[src/rtl/pipeline_hazard_ctrl_if.sv]
// Pipeline <-> hazard controller bundle: ID/EX hazard sources and interrupt lines in, stall/flush/redirect controls out.
// master = pipeline datapath side, slave = the hazard controller.
interface pipeline_hazard_ctrl_if;
   logic [4:0]  ID_rs1;
   logic [4:0]  ID_rs2;
   logic        ID_use_rs1;
   logic        ID_use_rs2;
   logic [31:0] ID_pc;
   logic [4:0]  EX_rd;
   logic        EX_MemRead;
   logic        EX_branch_taken;
   logic        EX_mret;
   logic        irq;
   logic        irq_enable;
   logic        PC_write;
   logic        IF_ID_write;
   logic        IF_ID_flush;
   logic        ID_EX_flush;
   logic [1:0]  PC_src;
   logic        irq_ack;
   logic        in_isr;
   logic [31:0] epc;

   modport master (
      output ID_rs1, ID_rs2, ID_use_rs1, ID_use_rs2, ID_pc,
      output EX_rd, EX_MemRead, EX_branch_taken, EX_mret, irq, irq_enable,
      input  PC_write, IF_ID_write, IF_ID_flush, ID_EX_flush, PC_src, irq_ack, in_isr, epc
   );

   modport slave (
      input  ID_rs1, ID_rs2, ID_use_rs1, ID_use_rs2, ID_pc,
      input  EX_rd, EX_MemRead, EX_branch_taken, EX_mret, irq, irq_enable,
      output PC_write, IF_ID_write, IF_ID_flush, ID_EX_flush, PC_src, irq_ack, in_isr, epc
   );
endinterface

[src/rtl/pipeline_hazard_ctrl.sv]
// Stall/flush/redirect control for the 5-stage core: load-use stall, taken-branch squash, irq entry and mret return.
// Controls are combinational from state + inputs (0 cycles); irq entry takes DRAIN_CYCLES+1 cycles to irq_ack; backpressure is the stall itself.
module pipeline_hazard_ctrl #(
   parameter int unsigned DRAIN_CYCLES = 3,
   parameter logic [31:0] ISR_VECTOR   = 32'h0000_0100
) (
   input  logic                 clk,
   input  logic                 rst,
   pipeline_hazard_ctrl_if.slave hazardBus
);

   typedef enum logic [1:0] {
      RUN    = 2'd0,
      DRAIN  = 2'd1,
      VECTOR = 2'd2,
      ISR    = 2'd3
   } stateT;

   localparam logic [1:0] PC_SEQ    = 2'b00;
   localparam logic [1:0] PC_BRANCH = 2'b01;
   localparam logic [1:0] PC_VECTOR = 2'b10;
   localparam logic [1:0] PC_EPC    = 2'b11;
   localparam logic [3:0] DRAIN_INIT = 4'(DRAIN_CYCLES - 1);

   stateT       stateQ, stateD;
   logic [3:0]  cntQ, cntD;
   logic        inIsrQ, inIsrD;
   logic [31:0] epcQ, epcD;

   logic        loadUse;
   logic        pcWrite, ifIdWrite, ifIdFlush, idExFlush, irqAck;
   logic [1:0]  pcSrc;

   // x0 is never a real producer, so a load into x0 cannot create a hazard.
   assign loadUse = hazardBus.EX_MemRead && (hazardBus.EX_rd != 5'd0) &&
                    ((hazardBus.ID_use_rs1 && (hazardBus.ID_rs1 == hazardBus.EX_rd)) ||
                     (hazardBus.ID_use_rs2 && (hazardBus.ID_rs2 == hazardBus.EX_rd)));

   always_ff @(posedge clk) begin
      if (rst) begin
         stateQ <= RUN;
         cntQ   <= 4'd0;
         inIsrQ <= 1'b0;
         epcQ   <= 32'd0;
      end else begin
         stateQ <= stateD;
         cntQ   <= cntD;
         inIsrQ <= inIsrD;
         epcQ   <= epcD;
      end
   end

   always_comb begin
      stateD    = stateQ;
      cntD      = cntQ;
      inIsrD    = inIsrQ;
      epcD      = epcQ;
      pcWrite   = 1'b1;
      ifIdWrite = 1'b1;
      ifIdFlush = 1'b0;
      idExFlush = 1'b0;
      pcSrc     = PC_SEQ;
      irqAck    = 1'b0;

      unique case (stateQ)
         RUN: begin
            if (hazardBus.EX_branch_taken) begin
               pcSrc     = PC_BRANCH;
               ifIdFlush = 1'b1;
               idExFlush = 1'b1;
            end else if (hazardBus.irq && hazardBus.irq_enable) begin
               // The ID instruction is squashed here and replayed from epc on return.
               epcD      = hazardBus.ID_pc;
               pcWrite   = 1'b0;
               ifIdFlush = 1'b1;
               idExFlush = 1'b1;
               cntD      = DRAIN_INIT;
               stateD    = DRAIN;
            end else if (loadUse) begin
               pcWrite   = 1'b0;
               ifIdWrite = 1'b0;
               idExFlush = 1'b1;
            end
         end

         DRAIN: begin
            pcWrite   = 1'b0;
            ifIdFlush = 1'b1;
            idExFlush = 1'b1;
            if (cntQ == 4'd0) begin
               stateD = VECTOR;
            end else begin
               cntD = cntQ - 4'd1;
            end
         end

         VECTOR: begin
            pcSrc     = PC_VECTOR;
            ifIdFlush = 1'b1;
            idExFlush = 1'b1;
            irqAck    = 1'b1;
            inIsrD    = 1'b1;
            stateD    = ISR;
         end

         ISR: begin
            if (hazardBus.EX_mret) begin
               pcSrc     = PC_EPC;
               ifIdFlush = 1'b1;
               idExFlush = 1'b1;
               inIsrD    = 1'b0;
               stateD    = RUN;
            end else if (hazardBus.EX_branch_taken) begin
               pcSrc     = PC_BRANCH;
               ifIdFlush = 1'b1;
               idExFlush = 1'b1;
            end else if (loadUse) begin
               pcWrite   = 1'b0;
               ifIdWrite = 1'b0;
               idExFlush = 1'b1;
            end
         end

         default: stateD = RUN;
      endcase
   end

   assign hazardBus.PC_write    = pcWrite;
   assign hazardBus.IF_ID_write = ifIdWrite;
   assign hazardBus.IF_ID_flush = ifIdFlush;
   assign hazardBus.ID_EX_flush = idExFlush;
   assign hazardBus.PC_src      = pcSrc;
   assign hazardBus.irq_ack     = irqAck;
   assign hazardBus.in_isr      = inIsrQ;
   assign hazardBus.epc         = epcQ;

   // The vector fetch must be word aligned and the drain count must fit the 4-bit counter.
   assert property (@(posedge clk) disable iff (rst)
      (DRAIN_CYCLES >= 1) && (DRAIN_CYCLES <= 15) && (ISR_VECTOR[1:0] == 2'b00));

endmodule

[src/flat_wrapper.sv]
// flat-port wrapper written by rule: the top's interface ports become plain ports
module pipeline_hazard_ctrl_flat 
#(
   parameter int unsigned DRAIN_CYCLES = 3,
   parameter logic [31:0] ISR_VECTOR   = 32'h0000_0100
)
  (clk, rst, hazardBus_ID_rs1, hazardBus_ID_rs2, hazardBus_ID_use_rs1, hazardBus_ID_use_rs2, hazardBus_ID_pc, hazardBus_EX_rd, hazardBus_EX_MemRead, hazardBus_EX_branch_taken, hazardBus_EX_mret, hazardBus_irq, hazardBus_irq_enable, hazardBus_PC_write, hazardBus_IF_ID_write, hazardBus_IF_ID_flush, hazardBus_ID_EX_flush, hazardBus_PC_src, hazardBus_irq_ack, hazardBus_in_isr, hazardBus_epc);
  pipeline_hazard_ctrl_if hazardBus_i ();
  input  logic clk;
  input  logic rst;
  input wire logic [$bits(hazardBus_i.ID_rs1)-1:0] hazardBus_ID_rs1;
  input wire logic [$bits(hazardBus_i.ID_rs2)-1:0] hazardBus_ID_rs2;
  input wire logic [$bits(hazardBus_i.ID_use_rs1)-1:0] hazardBus_ID_use_rs1;
  input wire logic [$bits(hazardBus_i.ID_use_rs2)-1:0] hazardBus_ID_use_rs2;
  input wire logic [$bits(hazardBus_i.ID_pc)-1:0] hazardBus_ID_pc;
  input wire logic [$bits(hazardBus_i.EX_rd)-1:0] hazardBus_EX_rd;
  input wire logic [$bits(hazardBus_i.EX_MemRead)-1:0] hazardBus_EX_MemRead;
  input wire logic [$bits(hazardBus_i.EX_branch_taken)-1:0] hazardBus_EX_branch_taken;
  input wire logic [$bits(hazardBus_i.EX_mret)-1:0] hazardBus_EX_mret;
  input wire logic [$bits(hazardBus_i.irq)-1:0] hazardBus_irq;
  input wire logic [$bits(hazardBus_i.irq_enable)-1:0] hazardBus_irq_enable;
  output wire logic [$bits(hazardBus_i.PC_write)-1:0] hazardBus_PC_write;
  output wire logic [$bits(hazardBus_i.IF_ID_write)-1:0] hazardBus_IF_ID_write;
  output wire logic [$bits(hazardBus_i.IF_ID_flush)-1:0] hazardBus_IF_ID_flush;
  output wire logic [$bits(hazardBus_i.ID_EX_flush)-1:0] hazardBus_ID_EX_flush;
  output wire logic [$bits(hazardBus_i.PC_src)-1:0] hazardBus_PC_src;
  output wire logic [$bits(hazardBus_i.irq_ack)-1:0] hazardBus_irq_ack;
  output wire logic [$bits(hazardBus_i.in_isr)-1:0] hazardBus_in_isr;
  output wire logic [$bits(hazardBus_i.epc)-1:0] hazardBus_epc;
  assign hazardBus_i.ID_rs1 = hazardBus_ID_rs1;
  assign hazardBus_i.ID_rs2 = hazardBus_ID_rs2;
  assign hazardBus_i.ID_use_rs1 = hazardBus_ID_use_rs1;
  assign hazardBus_i.ID_use_rs2 = hazardBus_ID_use_rs2;
  assign hazardBus_i.ID_pc = hazardBus_ID_pc;
  assign hazardBus_i.EX_rd = hazardBus_EX_rd;
  assign hazardBus_i.EX_MemRead = hazardBus_EX_MemRead;
  assign hazardBus_i.EX_branch_taken = hazardBus_EX_branch_taken;
  assign hazardBus_i.EX_mret = hazardBus_EX_mret;
  assign hazardBus_i.irq = hazardBus_irq;
  assign hazardBus_i.irq_enable = hazardBus_irq_enable;
  assign hazardBus_PC_write = hazardBus_i.PC_write;
  assign hazardBus_IF_ID_write = hazardBus_i.IF_ID_write;
  assign hazardBus_IF_ID_flush = hazardBus_i.IF_ID_flush;
  assign hazardBus_ID_EX_flush = hazardBus_i.ID_EX_flush;
  assign hazardBus_PC_src = hazardBus_i.PC_src;
  assign hazardBus_irq_ack = hazardBus_i.irq_ack;
  assign hazardBus_in_isr = hazardBus_i.in_isr;
  assign hazardBus_epc = hazardBus_i.epc;
  pipeline_hazard_ctrl #(.DRAIN_CYCLES(DRAIN_CYCLES), .ISR_VECTOR(ISR_VECTOR)) u_core (.clk(clk), .rst(rst), .hazardBus(hazardBus_i));
endmodule
[config.mk]
export PLATFORM = asap7
export DESIGN_NAME = pipeline_hazard_ctrl_flat
export DESIGN_NICKNAME = d
export VERILOG_FILES = /design/src/rtl/pipeline_hazard_ctrl_if.sv /design/src/rtl/pipeline_hazard_ctrl.sv /design/src/flat_wrapper.sv
export SDC_FILE = /design/constraint.sdc
export NUM_CORES = 1
export LEC_CHECK = 0
export BUFFER_PORTS_ARGS = -buffer_cell BUFx4_ASAP7_75t_R
export CELL_PAD_IN_SITES_DETAIL_PLACEMENT = 1
export CELL_PAD_IN_SITES_GLOBAL_PLACEMENT = 2
export CORE_MARGIN = 0.5
export CORE_UTILIZATION = 31
export CORNER = TC
export CTS_BUF_LIST = BUFx8_ASAP7_75t_R BUFx16f_ASAP7_75t_R
export DETAILED_ROUTE_END_ITERATION = 16
export PLACE_DENSITY = 0.95
export SLEW_MARGIN = 10
export SYNTH_ARGS = -nofsm -noshare
export SYNTH_HDL_FRONTEND = slang
export SYNTH_SLANG_ARGS = --single-unit
[constraint.sdc]
# times in ps, capacitances in fF
create_clock -name clk -period 660 [get_ports clk]
set_input_delay 132 -clock clk [delete_from_list [all_inputs] [get_ports clk]]
set_output_delay 132 -clock clk [all_outputs]
set_load 0.5 [all_outputs]
Word-level counts from Yosys, hierarchy flattened:

Index checks and enable logic that the tools add are counted.

* register bits after elaboration: 39
* output and inout port bits: 40
* logic and storage cells: 67

* bitwise logic cells: 1
* add/subtract/negate cells: 1
* reductions and logical operators: 16
* muxes and demuxes: 35
* equality and inequality tests: 10

Operator list (count)
* $mux W1: 19
* $mux W4: 3
* $eq A5 B5 Y1: 2
* $mux W2: 5
* $pmux W1 S3: 3
* $pmux W2 S4: 1
* $pmux W4 S2: 1
* $reduce_and A4 Y1: 2
* $ne A2 B2 Y1 const B: 3
* $pmux W2 S3: 1
* $logic_and A1 B1 Y1: 5
* $reduce_bool A5 Y1: 1
* $eq A2 B2 Y1 const B: 2
* $logic_not A4 Y1: 1
* $ne A2 B1 Y1 const B: 2
* $pmux W1 S2: 2
* $reduce_bool A2 Y1: 2
* $sub A4 B1 Y4 const B: 1
* $reduce_and A3 Y1: 1
* $eq A2 B1 Y1 const B: 1
* $logic_not A2 Y1: 1
* $reduce_and A2 Y1: 1
* $reduce_or A2 Y1: 1
* $logic_or A1 B1 Y1: 1
* $not A1 Y1: 1

Logic depth before layout (Yosys ltp):

Gate-level depths: netlist (run 1).

* depth in word-level cells: 8
* mapped depth: 6
* gate-level depth less buffers: 5

Worst setup path after synthesis (run 1):

Ideal clock, no wire load.

* path kind: input port to output port
* start: input port hazardBus_EX_rd[4]
* end: output port hazardBus_IF_ID_write
* required time: 528.0 ps
* path buffers: 0
* setup slack: 269.3 ps
* data arrival time: 258.7 ps
* stages: 5
* cell sequence: XNOR2x2 AND4x1 AO32x1 NAND2x1 OR3x1

* longest elaborated chain between the ends: 8
* elaborated cells between the ends (all ways): 14

RTL lines
* start: declaration: RTL line flat_wrapper.sv:16 `input wire logic [$bits(hazardBus_i.EX_rd)-1:0] hazardBus_EX_rd;`
* $eq A5 B5 Y1, on equally long branches: RTL line pipeline_hazard_ctrl.sv:36, pipeline_hazard_ctrl.sv:37
* $logic_and A1 B1 Y1, on equally long branches: RTL line pipeline_hazard_ctrl.sv:36, pipeline_hazard_ctrl.sv:37
* $logic_or A1 B1 Y1: RTL line pipeline_hazard_ctrl.sv:36 `((hazardBus.ID_use_rs1 && (hazardBus.ID_rs1 == hazardBus.EX_rd)) ||`
* $logic_and A1 B1 Y1 *: RTL line pipeline_hazard_ctrl.sv:35 `assign loadUse = hazardBus.EX_MemRead && (hazardBus.EX_rd != 5'd0) &&`
* $mux W1 *: RTL line pipeline_hazard_ctrl.sv:79, pipeline_hazard_ctrl.sv:117
* $mux W1, on equally long branches: RTL line pipeline_hazard_ctrl.sv:113, pipeline_hazard_ctrl.sv:71
* $mux W1, on equally long branches: RTL line pipeline_hazard_ctrl.sv:107, pipeline_hazard_ctrl.sv:67
* $pmux W1 S2 *: RTL line pipeline_hazard_ctrl.sv:65 `unique case (stateQ)`
* end: declaration: RTL line flat_wrapper.sv:23 `output wire logic [$bits(hazardBus_i.IF_ID_write)-1:0] hazardBus_IF_ID_write;`

Every way passes the cells marked *; elsewhere a longest branch is shown, timed or not.

Final worst setup path (run 1):

Ends and elaborated chain as after synthesis.

==> results.cfg, run 1 <==
[timing]
max_slew.worst_pin.slew_ps = 208
holdWs_ps = 64.2
finalCritPeriodShare_pct = 68.1
final-setup-viol-count = 0
hold_violations = 0
rsz0062_at_grt = false
fin_crit_ps = 449
fmax_ghz = 2.23
fin_tns_setup_ps = 0
fin_ws_ps = 211
clock_skew_ps = 1.81
drv_slew = 0
slew_headroom_pct = 35.0

[power_and_ir_drop]
power.switching_mw = 0.0405
power_density_mw_per_mm2 = 4330
swShare_pct = 23.9
finalPower_mw = 0.169
clockPowerShare_pct = 31.7
peakVddDrop_mv = 1.20
seqPwrFrac_pct = 46.4
intPower_mw = 0.129
pwr-share-comb_pct = 21.9
p_leak_nw = 40.6

[place]
place.gp.congestion = 0.507
preCtsSetupSlack_ps = 210
placed_cells = 367
post-dp-hpwl_um = 438
numPortBuffers = 95

[yosys]
post_synth_instance_area_sq_um = 27.4
seq_area_frac_synth_pct = 41.5
synth.avg_cell_area_sq_um = 0.127
ys_seq_elements = 39
synth_cell_types = 25
synth_cells = 216
synth_warnings = 1
syn_nets = 272

[grt]
grt_pass1_vias = 2273
grt.overflow.total = 0
grt_pass1_wl_um = 1000
grtUsageTotal_pct = 6.98
grt_max_degree = 36

[floorplanning]
die_h_um = 10.4
rows = 34
initial_core_util_pct = 32.0
core_area_sq_um = 85.8
die_area_sq_um = 108
ios = 96
die_width_um = 10.4

[drt]
totalWireLength_um = 594
vias = 2163
vias_per_cell = 5.77
firstDrtPassIters = 2
drtAntennaViolNets = 0
drc = 0
wl_per_cell_um = 1.58
drt_iter0_drc = 55

[cells_and_area]
area_delta_synth_final_pct = 42.3
layout-drive-gt1-share_pct = 62.2
nets = 362
antennaDiodeCount = 0
stdcell_count = 375

[setup_path]
critical_path_class = in -> out
worst_setup_path_end_kind = primary output
crit_path_max_fanout = 3
worstPathRequired_ps = 528
cp-start-kind = primary input
arrival_ps = 317

[hold_path]
min_path_type = reg -> reg

[clocking]
clock_sinks = 39
clock-root-buffer = BUFx8
holdBufCountCts = 0
cts_buffers = 5
cts_repair_resize_count = 0
cts_tree = built
cts_buffer_depth = 2
postCtsSetupBuffers = 0
clk_transition_reported_paths_ps = 16
cts-htree-levels = 2
clock_latency_ps = 47

[flow_run]
maxCapViolCount = 0

[run_status]
outcome = completed
## metal layers
| metal | part of all wire (%) | GRT usage [%] | wire length [um] | vias to the layer above |
|---|---|---|---|---|
| M7 | 0 | 0 | 0 | - |
| M6 | 0 | 0 | 0 | 0 |
| M5 | 4.0 | 1.77 | 24 | 0 |
| M4 | 11 | 3.96 | 67 | 43 |
| M3 | 44 | 13.7 | 262 | 127 |
| M2 | 40 | 14.8 | 239 | 1108 |
| M1 | - | - | - | 885 |
## flip-flops by register name, summed over array words and instances, names as in the netlist
signal                   count
u_core.hazardBus.epc        32
u_core.stateQ                2
u_core.cntQ                  4
u_core.hazardBus.in_isr      1
## synthesized netlist by cell type
cell      count  area [sq um]
NAND2x1       5         0.437
OR4x1         2         0.204
AO22x1        1         0.131
BUFx6f        4         0.583
BUFx2         7         0.510
INVx2         1        0.0583
NAND2x2       1         0.146
AOI211x1      2         0.350
OR3x1         4         0.350
AND3x1        5         0.437
NOR2x1        5         0.437
INVx1        42          1.84
DFFHQNx1     39          11.4
AND4x1        4         0.408
AND2x2        4         0.350
AO32x1        2         0.233
OA211x2      33          3.85
AO21x1        2         0.175
OA21x2        5         0.510
AOI21x1       2         0.233
XNOR2x2      10          1.60
BUFx3         1        0.0875
OR2x2        33          2.89
AND5x1        1         0.117
AND4x2        1         0.117
## metrics by stage
stage	cell area, sq um	util, %
after global placement	37.9	44.2
after detailed placement	37.9	44.2
after global routing	39.0	45.5
after floorplan	27.4	-
final	39.0	45.5
after CTS	39.0	45.5
## layout make-up
cell class / instances / area [sq um]
timing repair buffer: 95 / 9.70
inverter: 43 / 1.90
clock inverter: 3 / 0.233
multi-input combinational: 122 / 13.0
clock buffer: 5 / 0.875
sequential: 39 / 11.4
fill: 556 / 46.7
tap: 68 / 1.98
## final timing paths
kind	startpoint	end	slack (ps)	depth (start not counted)
setup reg to reg	u_core.stateQ[1]$_SDFFE_PP0P_	u_core.hazardBus.epc[29]$_SDFFE_PP0P_	392	3
setup / recovery	hazardBus_EX_rd[4]	hazardBus_IF_ID_write	211	7
hold reg to reg	u_core.cntQ[3]$_SDFFE_PP0P_	u_core.cntQ[3]$_SDFFE_PP0P_	64	2
hold / removal	u_core.cntQ[3]$_SDFFE_PP0P_	u_core.cntQ[3]$_SDFFE_PP0P_	64	2
## worst max-delay path, stage by stage
cell     delay, ps
BUFx4           24
XNOR2x2         29
AND4x1          29
AO32x1          30
NAND2x1         15
OR3x1           31
BUFx4           26
## power by group through the flow
stage                     clock, mW  sequential (mW)  combinational [mW]
after floorplan                   0           0.0798              0.0203
after CTS                    0.0551           0.0784              0.0375
final                        0.0537           0.0784              0.0370
after global placement            0           0.0807              0.0371
after global routing         0.0568           0.0785              0.0389
after detailed placement          0           0.0808              0.0373
## cells by family after synthesis
| logic type | after synthesis | share of synthesized area, % |
|---|---|---|
| AO/OA/AOI/OAI | 47 | 20.0 |
| XOR/XNOR | 10 | 5.85 |
| buffers and inverters | 55 | 11.2 |
| flip-flops | 39 | 41.5 |
| AND/OR/NAND/NOR | 65 | 21.5 |
## layout by cell type (no fill, tap or decap), types with 4 or more instances in the layout
cell / count
NAND2x1: 5
XNOR2x2: 10
INVx1: 42
OR2x2: 33
BUFx8: 5
OA21x2: 5
DFFHQNx1: 39
NOR2x1: 5
AND3x1: 5
BUFx4: 95
AND2x2: 4
AND4x1: 4
OR3x1: 4
OA211x2: 33
No activity file was read; power rests on OpenSTA's default activity.
==> inputs of run 2 (changes only) <==
CORE_UTILIZATION = 29   (was 31)
PLACE_DENSITY = 0.92   (was 0.95)
clock period = 445 ps   (was 660 ps; I/O delays follow)
==> run 2 against run 1 <==
Setup slack worse by 130 ps. Core utilization fell by 2.8 points. Combinational power increased by 48%. Die area up 6.2%. Design area barely moved. Largest cell class unchanged. Highest routed layer unchanged.
==> results.cfg, run 2 (same netlist as run 1, synthesis figures left out) <==
[cells_and_area]
area_delta_synth_final_pct = 42.4
layout-drive-gt1-share_pct = 61.9
stdcell_count = 377
multi_input_area_sq_um = 13.0
n_fill_cell = 590
antennaDiodeCount = 0
largest_reg_flops = 32
mostFrequentLayoutCells = BUFx4, INVx1, DFFHQNx1
final_area_sq_um = 39.0
layout_commonest_cell = BUFx4
nets = 362
regArea_sq_um = 11.4

[drt]
vias_per_cell = 5.53
wl_per_cell_um = 1.57
firstDrtPassIters = 2
drtAntennaViolNets = 0
vias = 2085
drt_iter0_drc = 32
drc = 0
totalWireLength_um = 593

[clocking]
cts_tree = built
clock-root-buffer = BUFx8
holdBufCountCts = 0
cts_buffers = 5
postCtsSetupBuffers = 0
clock_sinks = 39
clock_latency_ps = 48
cts-htree-levels = 2
cts_repair_resize_count = 0
clk_transition_reported_paths_ps = 15
cts_buffer_depth = 2

[place]
post-dp-hpwl_um = 448
numPortBuffers = 95
placed_cells = 369
preCtsSetupSlack_ps = 80.1
placed_cell_area_sq_um = 38.0
place.gp.congestion = 0.496

[setup_path]
worstPathRequired_ps = 356
crit_path_max_fanout = 3
cp-start-kind = primary input
worst_setup_path_end_kind = primary output
critical_path_class = in -> out
arrival_ps = 275

[grt]
grt.overflow.total = 0
grt_max_degree = 36
grt_util_m3_pct = 13.4
grt_pass1_vias = 2270
grtUsageTotal_pct = 6.61
m2_usage_pct = 13.3
top_usage_layer = M3
grt_pass1_wl_um = 972
m4_usage_pct = 3.61

[power_and_ir_drop]
peakVddDrop_mv = 1.54
power_density_mw_per_mm2 = 6340
finalPower_mw = 0.247
seqPwrFrac_pct = 47.0
pwr-share-comb_pct = 22.2
p_leak_nw = 40.5
intPower_mw = 0.190
power.switching_mw = 0.0573
swShare_pct = 23.2
clockPowerShare_pct = 30.8

[timing]
fin_tns_setup_ps = 0
rsz0062_at_grt = false
fin_crit_ps = 364
final-setup-viol-count = 0
max_slew.worst_pin.slew_ps = 196
fmax_ghz = 2.75
hold_violations = 0
slew_headroom_pct = 38.8
finalCritPeriodShare_pct = 81.8
fin_ws_ps = 80.9
clock_skew_ps = 2.38
drv_slew = 0

[floorplanning]
rows = 35
die_h_um = 10.7
die_width_um = 10.7
core_area_sq_um = 91.3
initial_core_util_pct = 30.0
ios = 96
die_area_sq_um = 115

[run_status]
outcome = completed

[flow_run]
maxCapViolCount = 0

[hold_path]
min_path_type = in -> reg
run 2: layout make-up:
class,count,share of cell area [%]
inverters,43,4.85
multi-input cells,122,33.2
well taps,70,5.23
repair buffers,95,24.8
flip-flops and latches,39,29.1
clock buffers,5,2.24
clock inverters,3,0.485
run 2: path summary, 6_finish.rpt:
| check | startpoint | end | slack [ps] | depth (start not counted) |
|---|---|---|---|---|
| max | hazardBus_EX_rd[3] | hazardBus_IF_ID_write | 81 | 7 |
| min | rst | u_core.cntQ[2]$_SDFFE_PP0P_ | 60 | 2 |
| max reg2reg | u_core.stateQ[1]$_SDFFE_PP0P_ | u_core.hazardBus.epc[25]$_SDFFE_PP0P_ | 177 | 4 |
| min reg2reg | u_core.cntQ[3]$_SDFFE_PP0P_ | u_core.cntQ[3]$_SDFFE_PP0P_ | 66 | 2 |
run 2: power groups by stage:
| stage | Sequential, mW | Clock, mW | Combinational (mW) |
|---|---|---|---|
| final | 0.116 | 0.0762 | 0.0549 |
| after global routing | 0.116 | 0.0816 | 0.0578 |
| after CTS | 0.116 | 0.0787 | 0.0557 |
| after detailed placement | 0.120 | 0 | 0.0555 |
| after global placement | 0.120 | 0 | 0.0551 |
| after floorplan | 0.118 | 0 | 0.0301 |
run 2: worst max-delay path, cell delays in order:
cell     delay (ps)
BUFx4            25
XNOR2x2          30
AND4x1           29
AO32x1           31
NAND2x1          15
OR3x1            30
BUFx4            26
run 2: layer usage:
layer / part of all wire (%) / wire (um)
M4: 11 / 64
M5: 4.9 / 29
M6: 0 / 0
M7: 0 / 0
M3: 46 / 273
M2: 38 / 225
run 2: stage by stage:
stage          util (%)  hold WS (ps)
3_3_place_gp       41.6          63.8
6_report           42.7          60.4
4_1_cts            42.7          59.4
3_5_place_dp       41.6          65.2
5_1_grt            42.7          59.3
2_1_floorplan         -          62.1
==> inputs of run 3 (changes only) <==
clock period = 374 ps   (was 445 ps; I/O delays follow)
==> run 3 against run 2 <==
First-iteration DRC count shrank 3.1%. Setup slack lost 43 ps. Flip-flop and latch count is the same. Critical path depth is the same. Design area grew 0.60%. Worst hold slack lost 14 ps. Clock power grew 42%. Die area is the same. Non-clock buffer count is the same. Largest power group unchanged.
==> results.cfg, run 3 (same netlist as run 1, synthesis figures left out) <==
[place]
post-dp-hpwl_um = 450
place.gp.congestion = 0.496
placed_cell_area_sq_um = 38.0
numPortBuffers = 95

[flow_run]
maxCapViolCount = 0

[cells_and_area]
layout_commonest_cell = BUFx4
n_fill_cell = 585
nets = 362
area_delta_synth_final_pct = 43.2
largest_reg_flops = 32
layout-drive-gt1-share_pct = 61.9
mostFrequentLayoutCells = BUFx4, INVx1, DFFHQNx1
antennaDiodeCount = 0
final_area_sq_um = 39.3

[grt]
grt.overflow.total = 0
top_usage_layer = M2
grt_pass1_wl_um = 981
grt_pass1_vias = 2298
m4_usage_pct = 3.75
grt_util_m3_pct = 13.3
grtUsageTotal_pct = 6.64
m2_usage_pct = 13.5
grt_max_degree = 36

[floorplanning]
core_area_sq_um = 91.3
die_width_um = 10.7
die_h_um = 10.7
die_area_sq_um = 115
initial_core_util_pct = 30.0
ios = 96
rows = 35

[setup_path]
crit_path_max_fanout = 3
worst_setup_path_end_kind = primary output
crit_start = hazardBus_EX_rd[3]
crit_slowest_cell = AO32x1
arrival_ps = 261
critical_path_class = in -> out
r2r-start = u_core.stateQ[1]$_SDFFE_PP0P_
worstPathRequired_ps = 299
cp-start-kind = primary input
cp_top_family = simple AND/OR/NAND/NOR gates
crit_chain = BUFx4, XNOR2x2, AND4x1, AO32x1, NAND2x1, OR3x1, BUFx4
cpPeakStageDelay_ps = 31
worst-path-buf-inv = 2
cpMostUsedCell = BUFx4

[clocking]
cts_tree = built
holdBufCountCts = 0
cts_buffer_depth = 2
clock-root-buffer = BUFx8
clock_sinks = 39
cts_repair_resize_count = 0
cts_buffers = 5
postCtsSetupBuffers = 0
clk_transition_reported_paths_ps = 17
clock_latency_ps = 48
cts-htree-levels = 2

[drt]
drt_iter0_drc = 31
drtAntennaViolNets = 0
vias_per_cell = 5.63
vias = 2124
totalWireLength_um = 590
firstDrtPassIters = 3
drc = 0
wl_per_cell_um = 1.56

[timing]
rsz0062_at_grt = false
fmax_ghz = 2.97
slew_headroom_pct = 39.4
clock_skew_ps = 2.70
finalCritPeriodShare_pct = 89.9
max_slew.worst_pin.slew_ps = 194
final-setup-viol-count = 0
drv_slew = 0
fin_tns_setup_ps = 0
hold_violations = 0
fin_crit_ps = 336

[hold_path]
min_path_type = in -> reg
hp-start = rst

[power_and_ir_drop]
p_leak_nw = 40.9
power_density_mw_per_mm2 = 7920
peakVddDrop_mv = 2.21

[run_status]
outcome = completed
## run 3: changes by cell type in the layout (fill, tap and decap cells not counted), sizes merged
cell  delta
INV      -1
BUF      +1
## run 3: final cells by class
cell class | count | area [sq um] | share of cell area (%)
clock inverters | 2 | 0.102 | 0.260
inverters | 43 | 1.90 | 4.83
well taps | 70 | 2.04 | 5.20
flip-flops and latches | 39 | 11.4 | 29.0
multi-input cells | 122 | 13.0 | 33.0
clock buffers | 6 | 1.20 | 3.04
repair buffers | 95 | 9.70 | 24.7
## run 3: metal layers
layer	wire (um)	vias to the layer above
M1	-	885
M3	269	122
M7	0	-
M2	218	1069
M4	72	48
M5	30	0
M6	0	0
## run 3: power breakdown
part	switching, mW	total [mW]	internal, mW	leakage (nW)
logic	0.0216	0.0652	0.0435	30.5
registers	0.00394	0.138	0.134	8.66
clock network	0.0428	0.108	0.0648	1.78
total	0.0684	0.311	0.243	40.9
## run 3: through the flow
step / util, % / setup WS, ps / cells / hold slack, ps / power [mW]
6_report: 43.0 / 37.8 / 377 / 46.5 / 0.311
5_1_grt: 43.0 / 33.1 / 377 / 45.6 / 0.321
4_1_cts: 43.0 / 37.0 / 377 / 45.9 / 0.314
3_5_place_dp: 41.6 / 37.1 / 369 / 65.6 / 0.209
3_3_place_gp: 41.6 / 40.9 / 369 / 63.9 / 0.208
2_1_floorplan: - / 97.7 / 216 / 62.1 / 0.177
## run 3: path summary, 6_finish.rpt
| path | depth (start not counted) | slack (ps) | to |
|---|---|---|---|
| max | 7 | 38 | hazardBus_IF_ID_write |
| min | 2 | 46 | u_core.stateQ[0]$_SDFFE_PP0P_ |
| max reg2reg | 3 | 101 | u_core.hazardBus.epc[3]$_SDFFE_PP0P_ |
| min reg2reg | 2 | 65 | u_core.cntQ[3]$_SDFFE_PP0P_ |
